[config.mk]
export PLATFORM = ihp-sg13g2
export DESIGN_NAME = fetch_pc_ctrl_flat
export DESIGN_NICKNAME = d
export VERILOG_FILES = /design/src/rtl/fetch_pc_ctrl_if.sv /design/src/rtl/fetch_pc_ctrl.sv /design/src/flat_wrapper.sv
export SDC_FILE = /design/constraint.sdc
export NUM_CORES = 1
export LEC_CHECK = 0
export ABC_CLOCK_PERIOD_IN_PS = 2500
export BUFFER_PORTS_ARGS = -buffer_cell sg13g2_buf_4
export CORE_MARGIN = 25
export CORE_UTILIZATION = 51
export CTS_BUF_LIST = sg13g2_buf_16
export CTS_CLUSTER_SIZE = 5
export DETAILED_ROUTE_END_ITERATION = 8
export PLACE_DENSITY = 0.8
export SLEW_MARGIN = 40
export SYNTH_ARGS = -nofsm -noshare
export SYNTH_HDL_FRONTEND = slang
export SYNTH_SLANG_ARGS = --single-unit
[constraint.sdc]
create_clock -name clk -period 2.5 [get_ports clk]
set_input_delay 0.125 -clock clk [delete_from_list [all_inputs] [get_ports clk]]
set_output_delay 0.125 -clock clk [all_outputs]
set_load 0.05 [all_outputs]
[src/rtl/fetch_pc_ctrl_if.sv]
// Fetch-stage bus bundle: instruction-memory request/response plus the
// packet handed to decode with its stall back-pressure.
interface fetch_pc_ctrl_if #(
  parameter int XLEN = 32
);
  logic            imem_req;
  logic [XLEN-1:0] imem_addr;
  logic            imem_rvalid;
  logic [XLEN-1:0] imem_rdata;
  logic            dec_stall;
  logic            if_valid;
  logic [XLEN-1:0] if_pc;
  logic [XLEN-1:0] if_instr;
  logic            if_pred_taken;

  modport master (
    output imem_req, imem_addr, if_valid, if_pc, if_instr, if_pred_taken,
    input  imem_rvalid, imem_rdata, dec_stall
  );

  modport slave (
    input  imem_req, imem_addr, if_valid, if_pc, if_instr, if_pred_taken,
    output imem_rvalid, imem_rdata, dec_stall
  );
endinterface

[src/rtl/fetch_pc_ctrl.sv]
// Fetch-stage next-PC controller: owns the fetch PC, applies static prediction,
// stalls on jalr operand dependence and follows execute-stage redirects.
module fetch_pc_ctrl #(
  parameter int              XLEN     = 32,
  parameter logic [XLEN-1:0] RESET_PC = '0
) (
  input  logic            clk,
  input  logic            rstn,
  fetch_pc_ctrl_if.master bus,
  output logic [XLEN-1:0] fet_instr,
  input  logic            isjal,
  input  logic            isjalr,
  input  logic            isbxx,
  input  logic            ismret,
  input  logic            predict_bxxtaken,
  input  logic [XLEN-1:0] jaloffset,
  input  logic [XLEN-1:0] jalroffset,
  input  logic [XLEN-1:0] bxxoffset,
  input  logic [XLEN-1:0] jalr_xn,
  input  logic            jalr_dep,
  input  logic [XLEN-1:0] mepc,
  input  logic            exe_redirect,
  input  logic [XLEN-1:0] exe_redirect_pc
);

  typedef enum logic [1:0] {BOOT, RUN, JALR_WAIT} state_e;

  state_e          state_q, state_d;
  logic [XLEN-1:0] cur_pc_q, cur_pc_d;
  logic [XLEN-1:0] buf_q, buf_d;
  logic            buf_valid_q, buf_valid_d;
  logic            inflight_q, inflight_d;
  logic            if_valid_q, if_valid_d;
  logic [XLEN-1:0] if_pc_q, if_pc_d;
  logic [XLEN-1:0] if_instr_q, if_instr_d;
  logic            if_pred_taken_q, if_pred_taken_d;

  logic            req;
  logic [XLEN-1:0] addr;
  logic            have_instr;
  logic            jalr_blocked;
  logic            taken;
  logic [XLEN-1:0] next_pc;

  function automatic logic [XLEN-1:0] align(input logic [XLEN-1:0] a);
    return a & ~(XLEN'(3));
  endfunction

  assign fet_instr  = buf_valid_q ? buf_q : bus.imem_rdata;
  assign have_instr = (inflight_q & bus.imem_rvalid) | buf_valid_q;
  assign jalr_blocked = isjalr & jalr_dep & ~ismret & ~isjal;

  // Static target selection for the current instruction.
  always_comb begin
    taken   = 1'b1;
    next_pc = cur_pc_q + XLEN'(4);
    if (ismret)                      next_pc = mepc;
    else if (isjal)                  next_pc = cur_pc_q + jaloffset;
    else if (isjalr)                 next_pc = (jalr_xn + jalroffset) & ~(XLEN'(1));
    else if (isbxx && predict_bxxtaken) next_pc = cur_pc_q + bxxoffset;
    else                             taken   = 1'b0;
    next_pc = align(next_pc);
  end

  always_comb begin
    state_d         = state_q;
    cur_pc_d        = cur_pc_q;
    buf_d           = buf_q;
    buf_valid_d     = buf_valid_q;
    inflight_d      = inflight_q;
    if_valid_d      = if_valid_q;
    if_pc_d         = if_pc_q;
    if_instr_d      = if_instr_q;
    if_pred_taken_d = if_pred_taken_q;
    req             = 1'b0;
    addr            = cur_pc_q;

    if (state_q == BOOT) begin
      req        = 1'b1;
      addr       = RESET_PC;
      cur_pc_d   = RESET_PC;
      inflight_d = 1'b1;
      state_d    = RUN;
    end else if (exe_redirect) begin
      // Redirect wins over stalls and jalr waits; the in-hand instruction is dropped.
      req         = 1'b1;
      addr        = align(exe_redirect_pc);
      cur_pc_d    = addr;
      inflight_d  = 1'b1;
      buf_valid_d = 1'b0;
      if_valid_d  = 1'b0;
      state_d     = RUN;
    end else if (have_instr && (bus.dec_stall || jalr_blocked)) begin
      buf_d       = fet_instr;
      buf_valid_d = 1'b1;
      inflight_d  = 1'b0;
      state_d     = jalr_blocked ? JALR_WAIT : RUN;
      if (!bus.dec_stall) if_valid_d = 1'b0;
    end else if (have_instr) begin
      req             = 1'b1;
      addr            = next_pc;
      cur_pc_d        = next_pc;
      inflight_d      = 1'b1;
      buf_valid_d     = 1'b0;
      state_d         = RUN;
      if_valid_d      = 1'b1;
      if_pc_d         = cur_pc_q;
      if_instr_d      = fet_instr;
      if_pred_taken_d = taken;
    end else if (!bus.dec_stall) begin
      if_valid_d = 1'b0;
    end
  end

  always_ff @(posedge clk or negedge rstn) begin
    if (!rstn) begin
      state_q         <= BOOT;
      cur_pc_q        <= RESET_PC;
      buf_valid_q     <= 1'b0;
      inflight_q      <= 1'b0;
      if_valid_q      <= 1'b0;
      if_pc_q         <= '0;
      if_instr_q      <= '0;
      if_pred_taken_q <= 1'b0;
    end else begin
      state_q         <= state_d;
      cur_pc_q        <= cur_pc_d;
      buf_valid_q     <= buf_valid_d;
      inflight_q      <= inflight_d;
      if_valid_q      <= if_valid_d;
      if_pc_q         <= if_pc_d;
      if_instr_q      <= if_instr_d;
      if_pred_taken_q <= if_pred_taken_d;
    end
  end

  always_ff @(posedge clk) begin
    buf_q <= buf_d;
  end

  // BOOT is the reset state, so the request must also be masked while reset is held.
  assign bus.imem_req      = req & rstn;
  assign bus.imem_addr     = addr;
  assign bus.if_valid      = if_valid_q;
  assign bus.if_pc         = if_pc_q;
  assign bus.if_instr      = if_instr_q;
  assign bus.if_pred_taken = if_pred_taken_q;

endmodule

[src/flat_wrapper.sv]
// flat-port wrapper written by rule: the top's interface ports become plain ports
module fetch_pc_ctrl_flat 
#(
  parameter int              XLEN     = 32,
  parameter logic [XLEN-1:0] RESET_PC = '0
)
  (clk, rstn, fet_instr, isjal, isjalr, isbxx, ismret, predict_bxxtaken, jaloffset, jalroffset, bxxoffset, jalr_xn, jalr_dep, mepc, exe_redirect, exe_redirect_pc, bus_imem_req, bus_imem_addr, bus_if_valid, bus_if_pc, bus_if_instr, bus_if_pred_taken, bus_imem_rvalid, bus_imem_rdata, bus_dec_stall);
  fetch_pc_ctrl_if #(.XLEN(XLEN)) bus_i ();
  input  logic clk;
  input  logic rstn;
  output logic [XLEN-1:0] fet_instr;
  input  logic isjal;
  input  logic isjalr;
  input  logic isbxx;
  input  logic ismret;
  input  logic predict_bxxtaken;
  input  logic [XLEN-1:0] jaloffset;
  input  logic [XLEN-1:0] jalroffset;
  input  logic [XLEN-1:0] bxxoffset;
  input  logic [XLEN-1:0] jalr_xn;
  input  logic jalr_dep;
  input  logic [XLEN-1:0] mepc;
  input  logic exe_redirect;
  input  logic [XLEN-1:0] exe_redirect_pc;
  output wire logic [$bits(bus_i.imem_req)-1:0] bus_imem_req;
  output wire logic [$bits(bus_i.imem_addr)-1:0] bus_imem_addr;
  output wire logic [$bits(bus_i.if_valid)-1:0] bus_if_valid;
  output wire logic [$bits(bus_i.if_pc)-1:0] bus_if_pc;
  output wire logic [$bits(bus_i.if_instr)-1:0] bus_if_instr;
  output wire logic [$bits(bus_i.if_pred_taken)-1:0] bus_if_pred_taken;
  input wire logic [$bits(bus_i.imem_rvalid)-1:0] bus_imem_rvalid;
  input wire logic [$bits(bus_i.imem_rdata)-1:0] bus_imem_rdata;
  input wire logic [$bits(bus_i.dec_stall)-1:0] bus_dec_stall;
  assign bus_imem_req = bus_i.imem_req;
  assign bus_imem_addr = bus_i.imem_addr;
  assign bus_if_valid = bus_i.if_valid;
  assign bus_if_pc = bus_i.if_pc;
  assign bus_if_instr = bus_i.if_instr;
  assign bus_if_pred_taken = bus_i.if_pred_taken;
  assign bus_i.imem_rvalid = bus_imem_rvalid;
  assign bus_i.imem_rdata = bus_imem_rdata;
  assign bus_i.dec_stall = bus_dec_stall;
  fetch_pc_ctrl #(.XLEN(XLEN), .RESET_PC(RESET_PC)) u_core (.clk(clk), .rstn(rstn), .bus(bus_i), .fet_instr(fet_instr), .isjal(isjal), .isjalr(isjalr), .isbxx(isbxx), .ismret(ismret), .predict_bxxtaken(predict_bxxtaken), .jaloffset(jaloffset), .jalroffset(jalroffset), .bxxoffset(bxxoffset), .jalr_xn(jalr_xn), .jalr_dep(jalr_dep), .mepc(mepc), .exe_redirect(exe_redirect), .exe_redirect_pc(exe_redirect_pc));
endmodule
==> flow_summary.toml, run 1 <==
[die]
initial_utilization = 0.522
core_um2 = 42400
taps = 0
die_h_um = 258
die_area_um2 = 66800
fp.dieW_um = 258
io_pins = 366
rows = 54

[timing]
drv_fanout = 1
rsz0062_at_grt = "yes"
worst_slack_ns = -0.867
setup_viol = 53
tns_ns = -25.09
drv_slew = 0
max_slew_margin = 0.827
max_freq_ghz = 0.297
clock_skew_ns = 0.0161
hold-worst-slack_ns = 0.0393
fin_crit_ns = 3.37
hold_violations = 0
finalCritPeriodShare = 1.35
worstMarginPinSlew_ns = 0.434

[global_route]
grtUsageTotal = 0.145
globalRoutemetal4Util = 0.0215
grt_max_degree = 17
overflow = 0
top_usage_layer = "Metal2"
grt_pass1_wl_um = 109000
grtUsagemetal2 = 0.372
grt_pass1_vias = 14361
grtUsagemetal3 = 0.207
antenna_found_initial = 0

[power]
finalPower_mw = 12.8
powerDensity_nw_per_um2 = 397
ir_drop_uv = 8200
p_leak_nw = 940

[logic_synthesis]
syn-cell-area_um2 = 22200
synth.distinct_cells = 35
synth_warnings = 1
synth_ff_type = "dfrbpq_1"
yosys-top-cells-area = "dfrbpq_1, mux2_1, xnor2_1"
syn_area_per_cell_um2 = 13.7
netlist.area_leader.share = 0.296
ys_seq_area_frac = 0.296
ys_ff_latch = 134
yosysTopAreaCell = "dfrbpq_1"
syn_inst = 1617

[worst_setup_path]
worst_ep_required_time_ns = 2.38
cp.arrival_ns = 3.24
end_kind = "output pin"
cp_max_fo = 4
startpoint_type = "flop"
crit_type = "reg -> out"

[final_layout]
antenna_cells = 0
syn2layout_area_growth_pct = 45.7
drive_above_1_share = 0.244
finish.net_count = 2548
final_common_cell = "buf_1"
final_cell_mix = "buf_1, buf_4, o21ai_1"
fill_cells = 1831

[hold_path]
hp-class = "in -> reg"

[clock_tree]
cts_root_buf = "buf_16"
tritoncts = "done"
h-tree-depth = 5
numClockSinks = 134
cts_buffer_depth = 3
clkLatencyLatePin_ns = 0.29
cts_buffers = 49
cts.reportedPaths.clkPinSlew_ns = 0.02
cts-hold-fix-buffers = 0

[route]
routed-wl-metal4_um = 8080
finalWirelength_um = 76900
dr.pass1.iters = 6
viasPerCell = 6.48
drt-metal2-wl_um = 38200
drt_iter0_drc = 1285
wl_metal3_um = 30500
avgRoutedWirePerCell_um = 33.2
ant_nets = 0
num_vias = 15013
drc = 0

[flow_run]
maxCapViolCount = 0

[place]
dp_hpwl_um = 57700
place.gp.congestion = 0.574
io_buffer_count = 361

[run_status]
violations = "max-fanout violations, negative setup slack"
status = "complete, but fails checks"
## per-stage QoR
stage	utilization	area (um2)	setup WS, ns	std cells
finish	0.761	32300	-0.867	2317
global route	0.761	32300	-1.08	2317
CTS	0.757	32100	-0.592	2326
detailed placement	0.672	28500	-0.494	2154
global placement	0.672	28500	-0.358	2154
floorplan	-	22500	-0.450	1648
## cell usage after synthesis (all sizes together), types with 33 or more instances
master,number
xnor2,121
o21ai,164
mux2,146
nor3,44
xor2,45
or2,33
inv,52
buf,212
a21oi,122
nand3,41
nand2,158
dfrbpq,134
and2,49
nor2,108
## worst max-delay path, cell delays in order, from the launching register on
cell,delay (ns)
dfrbpq_2,0.19
buf_1,0.08
buf_1,0.10
and2_1,0.11
buf_1,0.09
a221oi_1,0.24
a21oi_2,0.16
o21ai_1,0.13
buf_2,0.12
a21o_2,0.14
a221oi_1,0.11
nor4_2,0.21
buf_2,0.13
o21ai_1,0.08
xnor2_1,0.11
a21oi_1,0.10
xnor2_1,0.11
nand2_1,0.08
a221oi_1,0.22
nor4_2,0.09
nor4_2,0.20
buf_8,0.14
## state kept, by name, summed over array words and instances, names as in the netlist
signal                    flops
u_core.bus.if_instr          32
u_core.bus.if_pred_taken      1
u_core.bus.if_valid           1
u_core.buf_q                 32
u_core.buf_valid_q            1
u_core.bus.if_pc             32
u_core.inflight_q             1
u_core.cur_pc_q              32
u_core.state_q                2
## kinds of logic after synthesis
family	share of synthesized area
compound gates	0.169
buf+inv	0.0975
flops	0.296
other cells	0.000328
xor+xnor	0.109
mux	0.120
simple gates	0.209
## power breakdown
group / switching [mW] / total [mW] / internal [mW]
clock: 1.07 / 3.92 / 2.84
sequential: 0.331 / 4.22 / 3.88
combinational: 2.63 / 4.69 / 2.06
## final timing paths
kind	startpoint	to	slack, ns	cells past startpoint
hold / removal	exe_redirect_pc[3]	u_core.cur_pc_q[3]	0.04	3
setup / recovery	u_core.cur_pc_q[4]	bus_imem_addr[27]	-0.87	21
hold reg to reg	u_core.inflight_q	u_core.inflight_q	0.29	2
min in group asynchronous	rstn	u_core.bus.if_pc[1]	0.05	1
max in group asynchronous	rstn	u_core.cur_pc_q[23]	1.70	4
setup reg to reg	u_core.cur_pc_q[2]	u_core.cur_pc_q[14]	-0.61	26
## what timing repair did
item	CTS	global route
endpoints found under the setup margin	44	53
resized for setup	87	48
pin swaps	95	121
setup buffers	128	60
cloned	0	0
## metal layers
layer | vias up | share of wire
Metal4 | 22 | 0.11
Metal3 | 1050 | 0.40
Metal5 | - | 0.0018
Metal2 | 6998 | 0.50
Metal1 | 6943 | -
## area by class of cell
class,count,area [um2],area share
tie,32,232,0.00719
sequential,134,6580,0.204
clock inverter,6,32.7,0.00101
inverter,52,283,0.00877
timing repair buffer,826,9130,0.283
clock buffer,49,2220,0.0689
multi-input combinational,1218,13800,0.427
No activity file was read; power rests on OpenSTA's default activity.
==> run 2: changes to the inputs <==
--- a/config.mk
+++ b/config.mk
@@ -13,6 +13,7 @@
 export CTS_CLUSTER_SIZE = 5
 export DETAILED_ROUTE_END_ITERATION = 8
 export PLACE_DENSITY = 0.8
+export SKIP_CTS_REPAIR_TIMING = 1
 export SLEW_MARGIN = 40
 export SYNTH_ARGS = -nofsm -noshare
 export SYNTH_HDL_FRONTEND = slang
==> run 2 against run 1 <==
  * The flow still finishes with violations (max-fanout violations, negative setup slack)
  * Non-clock buffer count fell by 64
  * Final cell count down 2.8%
  * Total power fell by 1.6%
==> flow_summary.toml, run 2 (synthesis gave the netlist of run 1 again) <==
[global_route]
grt_pass1_wl_um = 102000
overflow = 0
grtUsageTotal = 0.136
grt_max_degree = 17
grt_pass1_vias = 13627
antenna_found_initial = 0

[clock_tree]
clkLatencyLatePin_ns = 0.29
tritoncts = "done"
numClockSinks = 134
cts_buffers = 49
cts_buffer_depth = 3
cts.reportedPaths.clkPinSlew_ns = 0.02
h-tree-depth = 5
cts_root_buf = "buf_16"

[worst_setup_path]
startpoint_type = "flop"
end_kind = "output pin"
path_cells = "xor2_1 > nand4_1 > nand2b_1 > or4_1 > a22oi_1 > nor4_2 > nor3_2 > nand4_1 > a22oi_1 > nand3b_1 > a21o_1 > o21ai_1 > xnor2_1 > o21ai_1 > a221oi_1 > buf_4"
crit_type = "reg -> out"
crit_slowest_cell = "or4_1"
cp_max_fo = 5
slowest_delay_ns = 0.30
cp.arrival_ns = 3.05
r2r_setup_slack_ns = -0.31
worst_ep_required_time_ns = 2.38

[route]
finalWirelength_um = 72700
dr.pass1.iters = 5
routed-wl-metal4_um = 6230
drt-metal2-wl_um = 36700
viasPerCell = 6.32
avgRoutedWirePerCell_um = 32.2
highest_layer = "Metal5"
ant_nets = 0
wl_metal3_um = 29700
drt_iter0_drc = 1094
drc = 0
num_vias = 14238

[flow_run]
maxCapViolCount = 0

[die]
initial_utilization = 0.522
io_pins = 366
taps = 0
fp.dieW_um = 258
core_um2 = 42400
rows = 54
die_area_um2 = 66800
die_h_um = 258

[timing]
tns_ns = -13.45
hold_violations = 0
clock_skew_ns = 0.0131
hold-worst-slack_ns = 0.0380
worst_slack_ns = -0.676
max_slew_margin = 0.848
rsz0062_at_grt = "yes"
finalCritPeriodShare = 1.27
setup_viol = 46
drv_slew = 0
drv_fanout = 1
max_freq_ghz = 0.315
worstMarginPinSlew_ns = 0.380
fin_crit_ns = 3.18

[power]
internal_power_mw = 8.69
p_leak_nw = 964
combPwrFrac = 0.356
p_sw_mw = 3.92
ir_drop_uv = 9450
pwr-share-seq = 0.334
power_frac_clock = 0.310
p_sw_frac = 0.311
powerDensity_nw_per_um2 = 400
finalPower_mw = 12.6

[final_layout]
final_common_cell = "buf_1"
drive_above_1_share = 0.231
fin_util = 0.744
syn2layout_area_growth_pct = 42.4
final_cell_mix = "buf_1, buf_4, o21ai_1"
antenna_cells = 0
finish.net_count = 2484
fin_cells = 2253

[place]
io_buffer_count = 361
dp_hpwl_um = 57700
placed_cells = 2154
place.gp.congestion = 0.574

[run_status]
violations = "max-fanout violations, negative setup slack"
status = "complete, but fails checks"

[hold_path]
hp-class = "in -> reg"
-- run 2: cell types whose count changed in the layout (fill, tap and decap cells not counted), sizes merged --
cell | previous run | this run
buf | 875 | 811
-- run 2: area by class of cell --
cell class,count,area (um2)
multi-input cells,1218,13700
fillers,1920,10900
repair buffers,762,8510
flip-flops and latches,134,6580
clock buffers,49,2220
inverters,52,283
tie cells,32,232
clock inverters,6,32.7
-- run 2: critical path, delay by kind of cell, from the launching register on --
kind / cells / cell delay, ns
AOI/OAI and AO/OA: 6 / 0.81
xor gates and xnor gates: 2 / 0.27
buffers and inverters: 1 / 0.19
DFF: 1 / 0.25
and+or+nand+nor: 7 / 1.24
-- run 2: stage by stage --
step	setup WS [ns]	area, um2
2_1_floorplan	-0.450	22500
3_3_place_gp	-0.358	28500
3_5_place_dp	-0.494	28500
4_1_cts	-0.771	30700
5_1_grt	-0.876	31500
6_report	-0.676	31500
-- run 2: path summary, 6_finish.rpt --
path | to | start | depth (start not counted)
max | bus_imem_addr[29] | u_core.cur_pc_q[16] | 16
min | u_core.cur_pc_q[12] | exe_redirect_pc[12] | 3
max reg2reg | u_core.cur_pc_q[29] | u_core.cur_pc_q[16] | 16
min reg2reg | u_core.inflight_q | u_core.inflight_q | 2
max in group asynchronous | u_core.cur_pc_q[23] | rstn | 4
min in group asynchronous | u_core.bus.if_pc[1] | rstn | 1
-- run 2: power groups by stage --
stage | combinational (mW) | clock, mW | sequential (mW)
floorplan | 2.11 | 0 | 4.77
CTS | 4.31 | 3.91 | 4.20
detailed placement | 4.26 | 0 | 4.20
global route | 4.77 | 4.02 | 4.27
finish | 4.49 | 3.90 | 4.21
global placement | 4.17 | 0 | 4.17
-- run 2: per-layer routing --
layer	track usage	vias to the layer above
Metal2	0.345	6640
Metal3	0.201	770
Metal4	0.0148	10
Metal5	0	-
Metal1	-	6818
==> run 3: changes to the inputs <==
--- a/config.mk
+++ b/config.mk
@@ -7,12 +7,14 @@
 export LEC_CHECK = 0
 export ABC_CLOCK_PERIOD_IN_PS = 2500
 export BUFFER_PORTS_ARGS = -buffer_cell sg13g2_buf_4
+export CELL_PAD_IN_SITES_DETAIL_PLACEMENT = 2
+export CELL_PAD_IN_SITES_GLOBAL_PLACEMENT = 2
 export CORE_MARGIN = 25
-export CORE_UTILIZATION = 51
+export CORE_UTILIZATION = 31
 export CTS_BUF_LIST = sg13g2_buf_16
 export CTS_CLUSTER_SIZE = 5
 export DETAILED_ROUTE_END_ITERATION = 8
-export PLACE_DENSITY = 0.8
+export PLACE_DENSITY_LB_ADDON = 0.1
 export SKIP_CTS_REPAIR_TIMING = 1
 export SLEW_MARGIN = 40
 export SYNTH_ARGS = -nofsm -noshare
==> run 3 against run 2 <==
  * The run still ends with max-fanout violations, negative setup slack unresolved
  * Clock skew about the same
  * Critical path type is now reg -> reg
  * Non-clock buffer count increased by 67
  * Count of clock-buffer cells in the layout unchanged
  * First-iteration DRC count decreased by 36%
  * Cell area increased by 3.0%
  * Global-route usage decreased by 3.0 points
==> flow_summary.toml, run 3 (synthesis gave the netlist of run 1 again) <==
[final_layout]
final_common_cell = "buf_1"
fill_cells = 4662
antenna_cells = 0
syn2layout_area_growth_pct = 46.7
finish.net_count = 2551
final_cell_mix = "buf_1, buf_4, o21ai_1"
drive_above_1_share = 0.248
fin_cells = 2320
stdcell_area_um2 = 32500

[timing]
hold_violations = 0
drv_fanout = 1
hold-worst-slack_ns = 0.0439
clock_skew_ns = 0.0135
rsz0062_at_grt = "yes"
finalCritPeriodShare = 1.35
setup_viol = 48
max_freq_ghz = 0.297
fin_crit_ns = 3.37
drv_slew = 0
worstMarginPinSlew_ns = 0.427
max_slew_margin = 0.830
worst_slack_ns = -0.866
tns_ns = -18.31

[global_route]
grt_pass1_wl_um = 121000
top_usage_layer = "Metal2"
grt_pass1_vias = 14852
grtUsageTotal = 0.106
grt_max_degree = 17
globalRoutemetal4Util = 0.000333
grtUsagemetal2 = 0.257
overflow = 0
antenna_found_initial = 0
grtUsagemetal3 = 0.175

[route]
ant_nets = 0
dr.pass1.iters = 4
drt_iter0_drc = 704
num_vias = 13855
finalWirelength_um = 84800
viasPerCell = 5.97
avgRoutedWirePerCell_um = 36.5
drc = 0

[worst_setup_path]
critPathBufInv = 12
cp_max_fo = 8
end_kind = "flop"
crit_type = "reg -> reg"
slowest_delay_ns = 0.25
startpoint_type = "flop"
crit_slowest_cell = "nand3b_1"
cp.arrival_ns = 3.55
worst_ep_required_time_ns = 2.68
cpMostUsedCell = "buf_1"
cpLargestDelayFamily = "buffers and inverters"

[place]
place.gp.congestion = 0.546
io_buffer_count = 361
place_area_um2 = 28900
dp_hpwl_um = 70400
placed_cells = 2197

[clock_tree]
cts_buffers = 49
h-tree-depth = 5
numClockSinks = 134
cts.reportedPaths.clkPinSlew_ns = 0.02
clkLatencyLatePin_ns = 0.30
tritoncts = "done"
cts_buffer_depth = 3
cts_root_buf = "buf_16"

[run_status]
violations = "max-fanout violations, negative setup slack"
status = "complete, but fails checks"

[power]
p_leak_nw = 2600
p_sw_mw = 4.00
pwr-share-seq = 0.327
powerDensity_nw_per_um2 = 394
power_frac_clock = 0.303
combPwrFrac = 0.370
p_sw_frac = 0.313
internal_power_mw = 8.80
ir_drop_uv = 30000

[hold_path]
hp-class = "in -> reg"

[die]
core_um2 = 70600
taps = 0
die_h_um = 317
fp.dieW_um = 317
initial_utilization = 0.314
io_pins = 366
rows = 70
die_area_um2 = 101000

[flow_run]
maxCapViolCount = 0
[run 3: metal layers]
layer,wire [um],vias up
Metal1,-,6968
Metal2,45100,6679
Metal3,38400,206
Metal4,1260,2
Metal5,9,-
[run 3: worst paths after layout]
path                               startpoint                 endpoint  slack, ns  cells after the start
min in group asynchronous                rstn  u_core.bus.if_instr[15]       0.43                      2
hold / removal             exe_redirect_pc[2]       u_core.cur_pc_q[2]       0.04                      3
setup / recovery           u_core.cur_pc_q[4]      u_core.cur_pc_q[29]      -0.87                     27
max in group asynchronous                rstn       u_core.cur_pc_q[0]       1.25                      5
setup reg to reg           u_core.cur_pc_q[4]      u_core.cur_pc_q[29]      -0.87                     27
hold reg to reg             u_core.inflight_q        u_core.inflight_q       0.31                      2
[run 3: through the flow]
step | util | setup slack, ns | total power [mW]
finish | 0.460 | -0.866 | 12.8
detailed placement | 0.409 | -0.570 | 8.67
global placement | 0.409 | -0.452 | 8.56
floorplan | - | -0.450 | 6.89
CTS | 0.441 | -0.826 | 12.6
global route | 0.460 | -1.01 | 13.4
[run 3: area by class of cell]
class | instances | area [um2] | share of cell area
flip-flops and latches | 134 | 6580 | 0.202
inverters | 52 | 283 | 0.00871
clock buffers | 49 | 2220 | 0.0684
clock inverters | 6 | 32.7 | 0.00100
multi-input cells | 1218 | 13800 | 0.425
repair buffers | 829 | 9320 | 0.287
tie cells | 32 | 232 | 0.00714
[run 3: worst min-delay path: stages]
cell	delay [ns]
buf_4	0.06
a21oi_1	0.08
nor2_1	0.05
[run 3: power groups by stage]
stage | sequential [mW] | clock [mW] | combinational (mW)
after floorplan | 4.77 | 0 | 2.11
after global placement | 4.18 | 0 | 4.39
after detailed placement | 4.20 | 0 | 4.47
after CTS | 4.20 | 3.91 | 4.51
after global routing | 4.26 | 4.03 | 5.08
final | 4.19 | 3.88 | 4.73
